[src/rtl/oam_dma_arbiter_pkg.sv]
// Shared types and constants for the OAM DMA bus arbiter: state and region
// encodings, the memory-map constants, and the source-page remap helper.
package oam_dma_arbiter_pkg;

  typedef enum logic [1:0] {
    IDLE  = 2'd0,
    START = 2'd1,
    XFER  = 2'd2
  } dma_state_t;

  typedef enum logic [1:0] {
    MAIN   = 2'd0,
    HRAM   = 2'd1,
    DMAREG = 2'd2
  } region_t;

  localparam logic [15:0] HRAM_LO      = 16'hFF80;
  localparam logic [15:0] HRAM_HI      = 16'hFFFE;
  localparam logic [15:0] DMA_REG_ADDR = 16'hFF46;
  localparam int          OAM_BYTES    = 160;

  // Pages E0..FF alias back onto the work-RAM pages C0..DF.
  function automatic logic [7:0] eff_src(input logic [7:0] src);
    return (src >= 8'hE0) ? (src - 8'h20) : src;
  endfunction

endpackage

[src/rtl/oam_dma_arbiter_if.sv]
// Bundle of the core-side, main-bus, HRAM and OAM signals around the arbiter.
// master is the arbiter's view; slave is the view of the surrounding system.
interface oam_dma_arbiter_if;

  logic [15:0] cpu_addr;
  logic [7:0]  cpu_wdata;
  logic        cpu_write;
  logic [7:0]  cpu_rdata;

  logic [15:0] mem_addr;
  logic [7:0]  mem_wdata;
  logic        mem_write;
  logic [7:0]  mem_rdata;

  logic [6:0]  hram_addr;
  logic [7:0]  hram_wdata;
  logic        hram_write;
  logic [7:0]  hram_rdata;

  logic [7:0]  oam_addr;
  logic [7:0]  oam_wdata;
  logic        oam_write;

  logic        dma_active;

  modport master (
    input  cpu_addr, cpu_wdata, cpu_write, mem_rdata, hram_rdata,
    output cpu_rdata, mem_addr, mem_wdata, mem_write,
    output hram_addr, hram_wdata, hram_write,
    output oam_addr, oam_wdata, oam_write, dma_active
  );

  modport slave (
    output cpu_addr, cpu_wdata, cpu_write, mem_rdata, hram_rdata,
    input  cpu_rdata, mem_addr, mem_wdata, mem_write,
    input  hram_addr, hram_wdata, hram_write,
    input  oam_addr, oam_wdata, oam_write, dma_active
  );

endinterface

[src/rtl/bus_decode_m.sv]
// Combinational region decode of the core address: DMA register, HRAM or main.
module bus_decode_m
  import oam_dma_arbiter_pkg::*;
#(
  parameter logic [15:0] DMA_REG = DMA_REG_ADDR
) (
  input  logic [15:0] cpu_addr_i,
  output region_t     region_o
);

  always_comb begin
    region_o = MAIN;
    if (cpu_addr_i == DMA_REG) begin
      region_o = DMAREG;
    end else if ((cpu_addr_i >= HRAM_LO) && (cpu_addr_i <= HRAM_HI)) begin
      region_o = HRAM;
    end
  end

endmodule

[src/rtl/oam_dma_arbiter.sv]
// Main-bus arbiter between the core and the OAM DMA engine; owns the DMA
// source register and a private HRAM port so the core runs from HRAM meanwhile.
module oam_dma_arbiter #(
  parameter int          OAM_BYTES   = oam_dma_arbiter_pkg::OAM_BYTES,
  parameter logic [15:0] DMA_REG     = oam_dma_arbiter_pkg::DMA_REG_ADDR,
  parameter int          START_DELAY = 1
) (
  input logic                clk,
  input logic                rst,
  oam_dma_arbiter_if.master  bus
);

  import oam_dma_arbiter_pkg::*;

  localparam logic [7:0] LAST_IDX   = 8'(OAM_BYTES - 1);
  localparam logic [7:0] DELAY_INIT = 8'(START_DELAY);

  region_t    region;
  dma_state_t state_q, state_d;

  logic [7:0] src_q, src_d;
  logic [7:0] idx_q, idx_d;
  logic [7:0] cnt_q, cnt_d;
  logic [7:0] oam_addr_q, oam_addr_d;
  logic [7:0] oam_wdata_q, oam_wdata_d;
  logic       oam_write_q, oam_write_d;
  logic       dma_active_q, dma_active_d;

  logic       reg_wr;
  logic       in_xfer;

  bus_decode_m #(
    .DMA_REG (DMA_REG)
  ) u_decode (
    .cpu_addr_i (bus.cpu_addr),
    .region_o   (region)
  );

  assign reg_wr  = bus.cpu_write && (region == DMAREG);
  assign in_xfer = (state_q == XFER);

  always_ff @(posedge clk) begin
    if (!rst) begin
      state_q <= IDLE;
    end else begin
      state_q <= state_d;
    end
  end

  // A source-register write restarts from any state, including the last XFER read.
  always_comb begin
    state_d = state_q;
    if (reg_wr) begin
      state_d = START;
    end else begin
      case (state_q)
        START:   if (cnt_q <= 8'd1) state_d = XFER;
        XFER:    if (idx_q == LAST_IDX) state_d = IDLE;
        default: state_d = state_q;
      endcase
    end
  end

  always_comb begin
    bus.mem_addr   = bus.cpu_addr;
    bus.mem_wdata  = bus.cpu_wdata;
    bus.mem_write  = bus.cpu_write && (region == MAIN);
    if (in_xfer) begin
      bus.mem_addr  = {eff_src(src_q), idx_q};
      bus.mem_write = 1'b0;
    end
    if (!rst) begin
      bus.mem_write = 1'b0;
    end

    case (region)
      HRAM:    bus.cpu_rdata = bus.hram_rdata;
      DMAREG:  bus.cpu_rdata = src_q;
      default: bus.cpu_rdata = in_xfer ? 8'hFF : bus.mem_rdata;
    endcase

    bus.hram_addr  = bus.cpu_addr[6:0];
    bus.hram_wdata = bus.cpu_wdata;
    bus.hram_write = rst && bus.cpu_write && (region == HRAM);
  end

  always_comb begin
    src_d       = src_q;
    idx_d       = idx_q;
    cnt_d       = cnt_q;
    oam_write_d = in_xfer;
    oam_addr_d  = oam_addr_q;
    oam_wdata_d = oam_wdata_q;

    if ((state_q == START) && (cnt_q != 8'd0)) begin
      cnt_d = cnt_q - 8'd1;
    end

    if (in_xfer) begin
      oam_addr_d  = idx_q;
      oam_wdata_d = bus.mem_rdata;
      idx_d       = (idx_q == LAST_IDX) ? 8'd0 : (idx_q + 8'd1);
    end

    if (reg_wr) begin
      src_d = bus.cpu_wdata;
      idx_d = 8'd0;
      cnt_d = DELAY_INIT;
    end

    // Stays high one clk past the last read so the trailing OAM write is covered.
    dma_active_d = (state_d != IDLE) || oam_write_d;
  end

  always_ff @(posedge clk) begin
    if (!rst) begin
      src_q        <= 8'hFF;
      idx_q        <= 8'd0;
      cnt_q        <= 8'd0;
      oam_addr_q   <= 8'd0;
      oam_wdata_q  <= 8'd0;
      oam_write_q  <= 1'b0;
      dma_active_q <= 1'b0;
    end else begin
      src_q        <= src_d;
      idx_q        <= idx_d;
      cnt_q        <= cnt_d;
      oam_addr_q   <= oam_addr_d;
      oam_wdata_q  <= oam_wdata_d;
      oam_write_q  <= oam_write_d;
      dma_active_q <= dma_active_d;
    end
  end

  assign bus.oam_addr   = oam_addr_q;
  assign bus.oam_wdata  = oam_wdata_q;
  assign bus.oam_write  = oam_write_q;
  assign bus.dma_active = dma_active_q;

endmodule

[src/flat_wrapper.sv]
// flat-port wrapper written by rule: the top's interface ports become plain ports
module oam_dma_arbiter_flat import oam_dma_arbiter_pkg::*;
#(
  parameter int          OAM_BYTES   = oam_dma_arbiter_pkg::OAM_BYTES,
  parameter logic [15:0] DMA_REG     = oam_dma_arbiter_pkg::DMA_REG_ADDR,
  parameter int          START_DELAY = 1
)
  (clk, rst, bus_cpu_addr, bus_cpu_wdata, bus_cpu_write, bus_mem_rdata, bus_hram_rdata, bus_cpu_rdata, bus_mem_addr, bus_mem_wdata, bus_mem_write, bus_hram_addr, bus_hram_wdata, bus_hram_write, bus_oam_addr, bus_oam_wdata, bus_oam_write, bus_dma_active);
  oam_dma_arbiter_if bus_i ();
  input logic clk;
  input logic rst;
  input wire logic [$bits(bus_i.cpu_addr)-1:0] bus_cpu_addr;
  input wire logic [$bits(bus_i.cpu_wdata)-1:0] bus_cpu_wdata;
  input wire logic [$bits(bus_i.cpu_write)-1:0] bus_cpu_write;
  input wire logic [$bits(bus_i.mem_rdata)-1:0] bus_mem_rdata;
  input wire logic [$bits(bus_i.hram_rdata)-1:0] bus_hram_rdata;
  output wire logic [$bits(bus_i.cpu_rdata)-1:0] bus_cpu_rdata;
  output wire logic [$bits(bus_i.mem_addr)-1:0] bus_mem_addr;
  output wire logic [$bits(bus_i.mem_wdata)-1:0] bus_mem_wdata;
  output wire logic [$bits(bus_i.mem_write)-1:0] bus_mem_write;
  output wire logic [$bits(bus_i.hram_addr)-1:0] bus_hram_addr;
  output wire logic [$bits(bus_i.hram_wdata)-1:0] bus_hram_wdata;
  output wire logic [$bits(bus_i.hram_write)-1:0] bus_hram_write;
  output wire logic [$bits(bus_i.oam_addr)-1:0] bus_oam_addr;
  output wire logic [$bits(bus_i.oam_wdata)-1:0] bus_oam_wdata;
  output wire logic [$bits(bus_i.oam_write)-1:0] bus_oam_write;
  output wire logic [$bits(bus_i.dma_active)-1:0] bus_dma_active;
  assign bus_i.cpu_addr = bus_cpu_addr;
  assign bus_i.cpu_wdata = bus_cpu_wdata;
  assign bus_i.cpu_write = bus_cpu_write;
  assign bus_i.mem_rdata = bus_mem_rdata;
  assign bus_i.hram_rdata = bus_hram_rdata;
  assign bus_cpu_rdata = bus_i.cpu_rdata;
  assign bus_mem_addr = bus_i.mem_addr;
  assign bus_mem_wdata = bus_i.mem_wdata;
  assign bus_mem_write = bus_i.mem_write;
  assign bus_hram_addr = bus_i.hram_addr;
  assign bus_hram_wdata = bus_i.hram_wdata;
  assign bus_hram_write = bus_i.hram_write;
  assign bus_oam_addr = bus_i.oam_addr;
  assign bus_oam_wdata = bus_i.oam_wdata;
  assign bus_oam_write = bus_i.oam_write;
  assign bus_dma_active = bus_i.dma_active;
  oam_dma_arbiter #(.OAM_BYTES(OAM_BYTES), .DMA_REG(DMA_REG), .START_DELAY(START_DELAY)) u_core (.clk(clk), .rst(rst), .bus(bus_i));
endmodule
[config.mk]
export PLATFORM = ihp-sg13g2
export DESIGN_NAME = oam_dma_arbiter_flat
export DESIGN_NICKNAME = d
export VERILOG_FILES = /design/src/rtl/oam_dma_arbiter_pkg.sv /design/src/rtl/oam_dma_arbiter_if.sv /design/src/rtl/bus_decode_m.sv /design/src/rtl/oam_dma_arbiter.sv /design/src/flat_wrapper.sv
export SDC_FILE = /design/constraint.sdc
export NUM_CORES = 1
export LEC_CHECK = 0
export ABC_AREA = 1
export BUFFER_PORTS_ARGS = -buffer_cell sg13g2_buf_2
export CAP_MARGIN = 0
export CORE_MARGIN = 17
export CORE_UTILIZATION = 51
export CTS_CLUSTER_SIZE = 5
export DETAILED_ROUTE_END_ITERATION = 7
export MAX_ROUTING_LAYER = Metal4
export PLACE_DENSITY = 0.82
export SYNTH_ARGS = -nofsm -noshare
export SYNTH_HDL_FRONTEND = slang
export SYNTH_SLANG_ARGS = --single-unit
[constraint.sdc]
create_clock -name clk -period 1.3 [get_ports clk]
set_clock_uncertainty 0.15 [all_clocks]
set_input_delay 0.26 -clock clk [delete_from_list [all_inputs] [get_ports clk]]
set_output_delay 0.26 -clock clk [all_outputs]
set_load 0.02 [all_outputs]
# Word level (Yosys, flattened, before mapping)
# Index checks and enable logic that the tools add are counted.
[word_totals]
input_bits = 43
ff_bits = 44
out_inout_bits = 67
[op_classes]
addsub = 3
n_mux = 15
bitwise_logic = 1
order_cmp = 4
reduce_logical = 12
n_eq_ne = 6
[op_table]
columns = ["op", "n"]
rows = [
  ["$mux 8", 3],
  ["$eq 16x16->1 const B", 1],
  ["$ge 16x16->1 const B", 1],
  ["$le 16x16->1 const B", 1],
  ["$mux 16", 1],
  ["$pmux 8 s2", 1],
  ["$add 8x1->8 const B", 1],
  ["$eq 8x8->1 const B", 1],
  ["$ge 8x8->1 const B", 1],
  ["$le 8x1->1 const B", 1],
  ["$mux 2", 4],
  ["$reduce_bool 8->1", 1],
  ["$sub 8x1->8 const B", 1],
  ["$sub 8x6->8 const B", 1],
  ["$logic_and 1x1->1", 6],
  ["$mux 1", 5],
  ["$eq 2x1->1 const B", 2],
  ["$eq 2x2->1 const B", 2],
  ["$pmux 2 s2", 1],
  ["$reduce_bool 2->1", 2],
  ["$logic_not 2->1", 1],
  ["$reduce_or 2->1", 1],
  ["$logic_or 1x1->1", 1],
  ["$not 1->1", 1],
]

# Depth between registers and ports, before layout
# Gate-level depths: netlist (run 1).
[logic_depth]
depth_word = 9
mapped_depth = 9
ltp_nobuf = 9

# By module
# Synthesis (run 1) repeated with hierarchy kept, for this count alone.
[hier_totals]
cells_unflattened = 335
area_unflattened_um2 = 4631.9
[modules_own_cells]
columns = ["mod", "area_each_um2", "instances", "cells_each", "seq_area_each_um2"]
rows = [
  ["oam_dma_arbiter", 4430.5, 1, 314, 2155.5],
  ["bus_decode_m", 201.4, 1, 21, 0.0],
]

# Least setup slack after synthesis (run 1)
# No wires, ideal clock.
[synth_timing]
kind = "input -> output"
from = "input bus_cpu_addr[11]"
to = "output bus_cpu_rdata[0]"
n_path_buf = 0
setup_slack_ns = -0.057
t_arrival_ns = 0.947
cell_stages = 7
t_required_ns = 0.890
path_cell_list = "nand2_2 nor3_2 nand2_2 nor2_2 a21oi_2 nand2_1 nand2_1"
[synth_via]
elab_chain_len = 6
[synth_lines]
columns = ["element", "line_no", "source"]
rows = [
  ["from (decl)", "flat_wrapper.sv:12", "input wire logic [$bits(bus_i.cpu_addr)-1:0] bus_cpu_addr;"],
  ["$ge 16x16->1 / $le 16x16->1 (equally long branches)", "bus_decode_m.sv:15", "end else if ((cpu_addr_i >= HRAM_LO) && (cpu_addr_i <= HRAM_HI)) begin"],
  ["$logic_and 1x1->1", "bus_decode_m.sv:15", ""],
  ["$mux 1", "bus_decode_m.sv:15", ""],
  ["$mux 2 (*)", "bus_decode_m.sv:13", "if (cpu_addr_i == DMA_REG) begin"],
  ["$eq 2x2->1 / $eq 2x1->1 (equally long branches)", "oam_dma_arbiter.sv:76", "case (region)"],
  ["$pmux 8 s2 (*)", "oam_dma_arbiter.sv:76", ""],
  ["to (decl)", "flat_wrapper.sv:17", "output wire logic [$bits(bus_i.cpu_rdata)-1:0] bus_cpu_rdata;"],
]
# Mark *: on every way between the ends. The rest lies on a longest branch, timed or not.

# Final worst setup path (run 1)
[layout_timing]
from = "input bus_cpu_addr[12]"
to = "output bus_cpu_rdata[6]"
# Same word-level chain as after synthesis.

==> flow_metrics.tcl, run 1 <==
set metrics [dict create \
    status "finished, violations left" \
    violations "setup timing" \
    fillCellCount 322 \
    finalCritPeriodShare_pct 118 \
    cts_tree "done" \
    die_h_um 131 \
    start_kind "input port" \
    routedLengthmetal2_um 8300 \
    post-place-ws_ns -0.248 \
    area_delta_synth_final_pct 56.0 \
    hp-class "in2reg" \
    wl_um 14900 \
    drt_iter0_markers 306 \
    antenna_found_initial 0 \
    drc_errors 0 \
    arrival_ns 1.12 \
    ff2ff_path_depth 9 \
    wl_per_cell_um 25.5 \
    dieArea_um2 17100 \
    r2r_slack_ns -0.01 \
    place_inst 545 \
    antenna_cells 0 \
    max-cap-violations 0 \
    cts_max_path_buffers 2 \
    taps 0 \
    irDropWorstVdd_uv 2460 \
    root_buffer "buf_4" \
    start_util_pct 52.5 \
    grtUsageTotal_pct 15.0 \
    grt_max_degree 9 \
    setup_viol 27 \
    drive_above_1_share_pct 36.6 \
    io_pins 110 \
    slew_headroom_pct 91.9 \
    syn_avg_cell_area_um2 12.9 \
    core_area_um2 9120 \
    synth-seq-cells 44 \
    die_w_um 131 \
    overflow 0 \
    grt_pass1_wl_um 20700 \
    critical_path.slowest_cell "nor3_2" \
    final_cells 584 \
    period_needed_ns 1.53 \
    p_leak_nw 178 \
    firstDrtPassIters 4 \
    ys_types 27 \
    place.gp.congestion 0.681 \
    rsz0062_at_grt "yes" \
    finalPower_mw 2.70 \
    post-dp-hpwl_um 9660 \
    tns_ns -4.10 \
    syn_area_um2 4780 \
    num_vias 3279 \
    holdPathStages 3 \
    clk_pin_slew_ns 0.05 \
    worstSkewPairLatency_ns 0.23 \
    critPathMaxFanout 6 \
    fmax_ghz 0.652 \
    endpoint_kind "output port" \
    yosysWarnings 1 \
    route.metal4.wl_um 1090 \
    cts_buffers 9 \
    finalHoldViolCount 0 \
    yosysSeqAreaShare_pct 45.1 \
    worstSetupPathType "in2out" \
    postRouteAntennaNets 0 \
    slew_violations 0 \
    final_nets 625 \
    cts_sinks 44 \
    tightestPinTransition_ns 0.203 \
    drv_fanout 0 \
    num_rows 25 \
    cpMostUsedCell "nand2_2" \
    worst_ep_required_time_ns 0.89 \
    power_density_nw_per_um2 362 \
    slowest_delay_ns 0.16 \
    grt_pass1_vias 3132 \
    via_per_inst 5.61 \
    h-tree-depth 3 \
    synthCells 370 \
    portBuffers 109 \
    crit_chain "buf_16 -> nand2_2 -> nor3_2 -> nand2_2 -> nor2_2 -> a21oi_2 -> buf_8 -> nand2_2 -> nand2_2 -> buf_8" \
    postLayoutSetupSlackWorst_ns -0.233 \
    wl_metal3_um 5490 \
]
==> where the power goes <==
part | internal [mW] | switching, mW | total [mW]
Sequential | 1.79 | 0.00000361 | 1.79
Combinational | 0.159 | 0.173 | 0.333
Clock | 0.264 | 0.317 | 0.581
==> cells in the mapped netlist, drive strengths merged <==
cell type,count,share of area (%)
buf,35,6.0
inv,45,5.2
a21oi,41,7.9
nor2,44,7.0
nand2,87,14
nand4,1,0.23
a21o,2,0.53
nand2b,2,0.38
nor2b,4,0.83
o21ai,21,4.0
tiehi,1,0.15
and2,1,0.19
nand3,21,4.0
xnor2,5,1.5
nor3,14,3.0
dfrbpq,44,45
and3,1,0.27
mux2,1,0.38
==> logic make-up (layout without fill, tap and decap cells) <==
group / after synthesis / count (layout) / synth area share (%)
and+or+nand+nor: 175 / 175 / 29.4
buffers and inverters: 80 / 251 / 11.1
AOI/OAI and AO/OA: 64 / 64 / 12.4
DFF: 44 / 44 / 45.1
xor gates and xnor gates: 5 / 5 / 1.52
other: 1 / 44 / 0.152
muxes: 1 / 1 / 0.379
==> flip-flops by register name (all words and copies together) (netlist names) <==
name	count
u_core.bus.oam_write	1
u_core.src_q	8
u_core.cnt_q	8
u_core.bus.oam_wdata	8
u_core.idx_q	8
u_core.bus.oam_addr	8
u_core.state_q	2
u_core.bus.dma_active	1
==> path summary, 6_finish.rpt <==
kind / endpoint / start
min: u_core.bus.oam_wdata[0] / bus_mem_rdata[0]
max: bus_cpu_rdata[6] / bus_cpu_addr[12]
min reg2reg: u_core.cnt_q[7] / u_core.cnt_q[7]
max reg2reg: u_core.idx_q[5] / u_core.state_q[1]
==> critical path: cells and delay by family <==
family,cells,cell delay (ns)
buffers and inverters,3,0.24
AO/OA/AOI/OAI,1,0.07
AND/OR/NAND/NOR,6,0.53
==> per-layer routing <==
metal / up-vias / global-route usage, % / share of wire (%)
Metal2: 1539 / 30.2 / 56
Metal5: - / - / 0
Metal4: 0 / 0.988 / 7.4
Metal3: 166 / 14.1 / 37
Metal1: 1574 / - / -
==> layout make-up <==
class	instances	area, µm²	share of cell area (%)
multi-input cells	245	2290	30.7
repair buffers	193	2280	30.6
flip-flops and latches	44	2160	28.9
tie cells	44	319	4.28
inverters	45	259	3.48
clock buffers	9	131	1.75
clock inverters	4	21.8	0.292
==> layout by cell type (no fill, tap or decap), drive strengths merged <==
master  count
buf       202
nand2      87
inv        49
tiehi      44
dfrbpq     44
nor2       44
a21oi      41
nand3      21
o21ai      21
nor3       14
xnor2       5
nor2b       4
a21o        2
nand2b      2
mux2        1
and3        1
nand4       1
and2        1
==> stage by stage <==
| step | cell area [µm²] | hold slack [ns] | util [%] |
|---|---|---|---|
| 2_1_floorplan | 5140 | 0.109 | - |
| 4_1_cts | 7180 | 0.0516 | 78.8 |
| 5_1_grt | 7460 | 0.0563 | 81.9 |
| 6_report | 7460 | 0.0782 | 81.9 |
| 3_5_place_dp | 6310 | 0.143 | 69.3 |
| 3_3_place_gp | 6310 | 0.128 | 69.3 |
==> timing repair <==
action	4_1_cts	5_1_grt
hold buffers	0	0
setup endpoints to repair	27	51
pin swaps	10	15
setup buffers	19	10
resized for setup	74	27
No activity file was read; power rests on OpenSTA's default activity.
==> run 2: changes to the inputs <==
--- a/config.mk
+++ b/config.mk
@@ -8,12 +8,15 @@
 export ABC_AREA = 1
 export BUFFER_PORTS_ARGS = -buffer_cell sg13g2_buf_2
 export CAP_MARGIN = 0
+export CELL_PAD_IN_SITES_DETAIL_PLACEMENT = 1
+export CELL_PAD_IN_SITES_GLOBAL_PLACEMENT = 1
 export CORE_MARGIN = 17
-export CORE_UTILIZATION = 51
+export CORE_UTILIZATION = 37
 export CTS_CLUSTER_SIZE = 5
 export DETAILED_ROUTE_END_ITERATION = 7
+export GPL_TIMING_DRIVEN = 0
 export MAX_ROUTING_LAYER = Metal4
-export PLACE_DENSITY = 0.82
+export PLACE_DENSITY_LB_ADDON = 0.1
 export SYNTH_ARGS = -nofsm -noshare
 export SYNTH_HDL_FRONTEND = slang
 export SYNTH_SLANG_ARGS = --single-unit
==> run 2 against run 1 <==
- the flow still finishes with violations (setup timing)
- first-iteration DRC count fell by 4.2%
- worst setup slack got worse by 0.11 ns
- non-clock buffer count rose by 24
- sequential share of layout area fell by 2.7 points
- cell count rose by 4.1%
- power rose by 3.3%
==> flow_metrics.tcl, run 2 (synthesized netlist as in run 1, its figures left out) <==
set metrics [dict create \
    grt_pass1_vias 3307 \
    finalCritPeriodShare_pct 126 \
    tns_ns -7.88 \
    grt_pass1_wl_um 23400 \
    cts_buffers 9 \
    cts_max_path_buffers 2 \
    critPathMaxFanout 6 \
    wl_metal3_um 7300 \
    final_cells 608 \
    setup_viol 43 \
    hp-class "in2reg" \
    grtUsageTotal_pct 13.5 \
    post-place-ws_ns -0.603 \
    most-common-layout-cells "94 x buf_2, 67 x buf_1, 49 x nand2_1, 44 x tiehi, 42 x dfrbpq_1" \
    wl_um 18800 \
    p_leak_nw 264 \
    worstSkewPairLatency_ns 0.24 \
    clk_pin_slew_ns 0.07 \
    place_inst 538 \
    drive_above_1_share_pct 39.3 \
    taps 0 \
    design_area_um2 8230 \
    io_pins 110 \
    crit_chain "inv_4 -> nor2_2 -> buf_8 -> buf_16 -> buf_16 -> buf_16 -> buf_1 -> nand2_2 -> o21ai_1 -> buf_2" \
    place_area_um2 6240 \
    max-cap-violations 0 \
    multi_input_area_um2 2330 \
    fmax_ghz 0.610 \
    rr_startpoint "u_core.state_q[1]" \
    critPathBufInv 7 \
    dieArea_um2 21800 \
    slew_violations 0 \
    slowest_delay_ns 0.22 \
    num_rows 29 \
    num_vias 3375 \
    die_h_um 148 \
    finalHoldViolCount 0 \
    worstHoldStart "bus_cpu_wdata[5]" \
    h-tree-depth 3 \
    critical_path.slowest_cell "dfrbpq_2" \
    start_util_pct 38.5 \
    core_area_um2 12400 \
    irDropWorstVdd_uv 4140 \
    r2r_end "u_core.bus.oam_addr[3]" \
    tightestPinTransition_ns 0.216 \
    area_delta_synth_final_pct 72.1 \
    drt_iter0_markers 293 \
    r2r_slack_ns -0.31 \
    firstDrtPassIters 4 \
    cts_sinks 44 \
    grt_max_degree 9 \
    start_kind "flip-flop" \
    via_per_inst 5.55 \
    worst_ep_required_time_ns 0.89 \
    final_core_util_pct 66.3 \
    antenna_cells 0 \
    post-dp-hpwl_um 10900 \
    cts_tree "done" \
    holdPathStages 3 \
    violations "setup timing" \
    power_density_nw_per_um2 339 \
    cpMostUsedCell "buf_16" \
    arrival_ns 1.23 \
    period_needed_ns 1.64 \
    postRouteAntennaNets 0 \
    route.metal4.wl_um 1340 \
    fillCellCount 866 \
    root_buffer "buf_4" \
    slew_headroom_pct 91.4 \
    postLayoutSetupSlackWorst_ns -0.341 \
    drv_fanout 0 \
    finalPower_mw 2.79 \
    drc_errors 0 \
    status "finished, violations left" \
    worstSetupPathType "reg2out" \
    endpoint_kind "output port" \
    holdPathEnd "u_core.src_q[5]" \
    wl_per_cell_um 31.0 \
    rsz0062_at_grt "yes" \
    layout_commonest_cell "buf_2" \
    final_nets 649 \
    overflow 0 \
    crit_family "buffers and inverters" \
    portBuffers 109 \
    hold_slack_ns 0.0395 \
    die_w_um 148 \
    ff2ff_path_depth 16 \
    place.gp.congestion 0.625 \
    routedLengthmetal2_um 10200 \
    antenna_found_initial 0 \
    seq_area_um2 2160 \
]
## run 2: cell types whose count changed in the layout (fill, tap and decap cells not counted), sizes merged
cell / previous run / this run
buf: 202 / 226
## run 2: final cells by class
cell class,count,share of cell area [%]
Inverter,45,3.37
Multi-Input combinational cell,245,28.3
Sequential cell,44,26.2
Buffer,35,6.08
Clock inverter,4,0.264
Timing Repair Buffer,182,30.3
Tie cell,44,3.88
Clock buffer,9,1.59
## run 2: worst reg2reg max path, stage by stage (launching register included)
cell	delay, ns
dfrbpq_2	0.22
inv_4	0.03
nor2_2	0.08
buf_8	0.10
buf_16	0.08
buf_16	0.07
buf_16	0.08
buf_16	0.07
nand2_2	0.05
buf_1	0.08
buf_1	0.07
buf_1	0.07
buf_1	0.07
buf_1	0.08
buf_1	0.07
buf_2	0.08
a21oi_2	0.05
## run 2: worst max-delay path by stage
stage / start / cells after the start / slack [ns] / to
6_report: u_core.state_q[1] / 10 / -0.34 / bus_mem_addr[2]
3_5_place_dp: u_core.state_q[1] / 10 / -0.60 / bus_mem_addr[3]
2_1_floorplan: bus_cpu_addr[13] / 7 / -0.04 / bus_cpu_rdata[0]
3_3_place_gp: bus_cpu_addr[13] / 9 / -0.39 / bus_cpu_rdata[3]
4_1_cts: u_core.state_q[1] / 10 / -0.29 / bus_mem_addr[3]
5_1_grt: u_core.state_q[1] / 10 / -0.45 / bus_mem_addr[2]
## run 2: what timing repair did
item | 4_1_cts | 5_1_grt
hold buffers | 0 | 0
pin swaps | 20 | 23
setup buffers | 29 | 33
setup endpoints to repair | 55 | 51
resized for setup | 108 | 71
## run 2: routing by layer
metal / track usage, % / up-vias / part of all wire, %
Metal5: - / - / 0
Metal4: 0.843 / 0 / 7.1
Metal3: 13.8 / 134 / 39
Metal2: 25.6 / 1620 / 54
Metal1: - / 1621 / -
## run 2: power breakdown
group          internal, mW  switching, mW  total [mW]
clock                 0.265          0.373       0.638
sequential             1.79     0.00000377        1.79
combinational         0.180          0.187       0.367
total                  2.23          0.560        2.79
==> run 3: changes to the inputs <==
--- a/config.mk
+++ b/config.mk
@@ -8,10 +8,10 @@
 export ABC_AREA = 1
 export BUFFER_PORTS_ARGS = -buffer_cell sg13g2_buf_2
 export CAP_MARGIN = 0
-export CELL_PAD_IN_SITES_DETAIL_PLACEMENT = 1
-export CELL_PAD_IN_SITES_GLOBAL_PLACEMENT = 1
+export CELL_PAD_IN_SITES_DETAIL_PLACEMENT = 0
+export CELL_PAD_IN_SITES_GLOBAL_PLACEMENT = 2
 export CORE_MARGIN = 17
-export CORE_UTILIZATION = 37
+export CORE_UTILIZATION = 29
 export CTS_CLUSTER_SIZE = 5
 export DETAILED_ROUTE_END_ITERATION = 7
 export GPL_TIMING_DRIVEN = 0
==> run 3 against run 2 <==
- the run still ends with setup timing unresolved
- via count decreased by 16%
- core utilization down 18 points
- sequential share of layout area up 1.8 points
- global-route usage is 3.9 points lower
- non-clock buffer count fell by 22
- power decreased by 2.9%
- first-iteration DRC count fell by 57%
- cell count is 3.6% lower
- clock power fell by 6.9%
- worst hold slack better by 0.017 ns
- critical path type unchanged
- critical endpoint is now bus_mem_addr[13]
- largest cell class unchanged
==> flow_metrics.tcl, run 3 (synthesized netlist as in run 1, its figures left out) <==
set metrics [dict create \
    status "finished, violations left" \
    violations "setup timing" \
    postLayoutSetupSlackWorst_ns -0.290 \
    ff2ff_path_depth 10 \
    slew_headroom_pct 91.4 \
    r2r_end "u_core.idx_q[5]" \
    grt_pass1_wl_um 20400 \
    setup.worst_path.start "u_core.state_q[1]" \
    critical_path.slowest_cell "dfrbpq_2" \
    max-cap-violations 0 \
    post-dp-hpwl_um 10600 \
    cts_max_path_buffers 2 \
    irDropWorstVdd_uv 12300 \
    hold_slack_ns 0.0561 \
    crit_chain "inv_4 -> nor2_2 -> buf_2 -> buf_8 -> buf_16 -> buf_16 -> buf_16 -> buf_16 -> o21ai_1 -> buf_2" \
    fmax_ghz 0.629 \
    postRouteAntennaNets 0 \
    antenna_found_initial 0 \
    start_util_pct 29.9 \
    grt_max_degree 9 \
    drc_errors 0 \
    worst_ep_required_time_ns 0.89 \
    die_h_um 162 \
    firstDrtPassIters 4 \
    die_w_um 162 \
    cts_sinks 44 \
    finalHoldViolCount 0 \
    slew_violations 0 \
    hp-class "in2reg" \
    num_rows 33 \
    arrival_ns 1.18 \
    num_vias 2842 \
    power_density_nw_per_um2 352 \
    critPathCapture "bus_mem_addr[13]" \
    root_buffer "buf_4" \
    most-common-layout-cells "95 x buf_2, 54 x nand2_1, 53 x buf_1, 44 x tiehi" \
    layout_commonest_cell "buf_2" \
    drt_iter0_markers 127 \
    worstSetupPathType "reg2out" \
    drive_above_1_share_pct 37.0 \
    rr_startpoint "u_core.state_q[1]" \
    core_area_um2 16000 \
    area_delta_synth_final_pct 61.0 \
    rsz0062_at_grt "yes" \
    p_leak_nw 569 \
    cts_hold_buf 0 \
    wl_um 13500 \
    start_kind "flip-flop" \
    setup_viol 28 \
    final_core_util_pct 48.2 \
    antenna_cells 0 \
    post-place-ws_ns -0.576 \
    cpMostUsedCell "buf_16" \
    slowest_delay_ns 0.20 \
    finalCritPeriodShare_pct 122 \
    portBuffers 109 \
    grtUsageTotal_pct 9.61 \
    cts_tree "done" \
    grt_pass1_vias 3031 \
    final_nets 627 \
    overflow 0 \
    endpoint_kind "output port" \
    via_per_inst 4.85 \
    io_pins 110 \
    r2r_slack_ns -0.02 \
    drv_fanout 0 \
    h-tree-depth 3 \
    cts_buffers 9 \
    critPathMaxFanout 8 \
    dieArea_um2 26400 \
    finalPower_mw 2.71 \
    worstSkewPairLatency_ns 0.23 \
    tightestPinTransition_ns 0.216 \
    place.gp.congestion 0.655 \
    wl_per_cell_um 23.0 \
    taps 0 \
    period_needed_ns 1.59 \
    clk_pin_slew_ns 0.05 \
]
[run 3: worst max-delay path, delay by kind of cell, from the launching register on]
family | cells | cell delay (ns)
AO/OA/AOI/OAI | 1 | 0.11
buffers and inverters | 8 | 0.60
flip-flops | 1 | 0.20
AND/OR/NAND/NOR | 1 | 0.03
[run 3: layout make-up]
class,instances,area [µm²]
fillers,994,8280
multi-input cells,245,2270
flip-flops and latches,44,2160
repair buffers,160,2100
plain buffers,35,434
tie cells,44,319
inverters,45,269
clock buffers,9,131
clock inverters,4,21.8
[run 3: worst min-delay path by stage]
stage	start	to	slack, ns	cells past startpoint
floorplan	u_core.cnt_q[7]	u_core.cnt_q[7]	0.11	2
global placement	u_core.cnt_q[7]	u_core.cnt_q[7]	0.12	2
detailed placement	u_core.cnt_q[7]	u_core.cnt_q[7]	0.13	2
CTS	bus_mem_rdata[1]	u_core.bus.oam_wdata[1]	0.04	3
global route	bus_mem_rdata[2]	u_core.bus.oam_wdata[2]	0.04	3
finish	bus_mem_rdata[1]	u_core.bus.oam_wdata[1]	0.06	3
[run 3: stage by stage]
stage | area (µm²) | TNS, ns | cells
2_1_floorplan | 5140 | -0.300 | 413
3_3_place_gp | 6130 | -10.41 | 522
3_5_place_dp | 6240 | -21.97 | 538
4_1_cts | 7540 | -5.42 | 577
5_1_grt | 7700 | -7.81 | 586
6_report | 7700 | -5.43 | 586
[run 3: repair_timing]
action	CTS	global route
setup buffers	27	9
setup endpoints to repair	59	41
pin swaps	18	6
gates resized for setup	118	14
[run 3: report_power, final]
part	switching, mW	total (mW)	internal [mW]
clock	0.329	0.594	0.265
combinational	0.160	0.328	0.167
sequential	0.00000303	1.79	1.79
total	0.489	2.71	2.22
[run 3: routing by layer]
layer / routed length (µm) / up-vias / GRT usage [%]
Metal2: 7240 / 1237 / 16.7
Metal1: - / 1576 / -
Metal5: 0 / - / -
Metal4: 132 / 0 / 0
Metal3: 6080 / 29 / 11.6
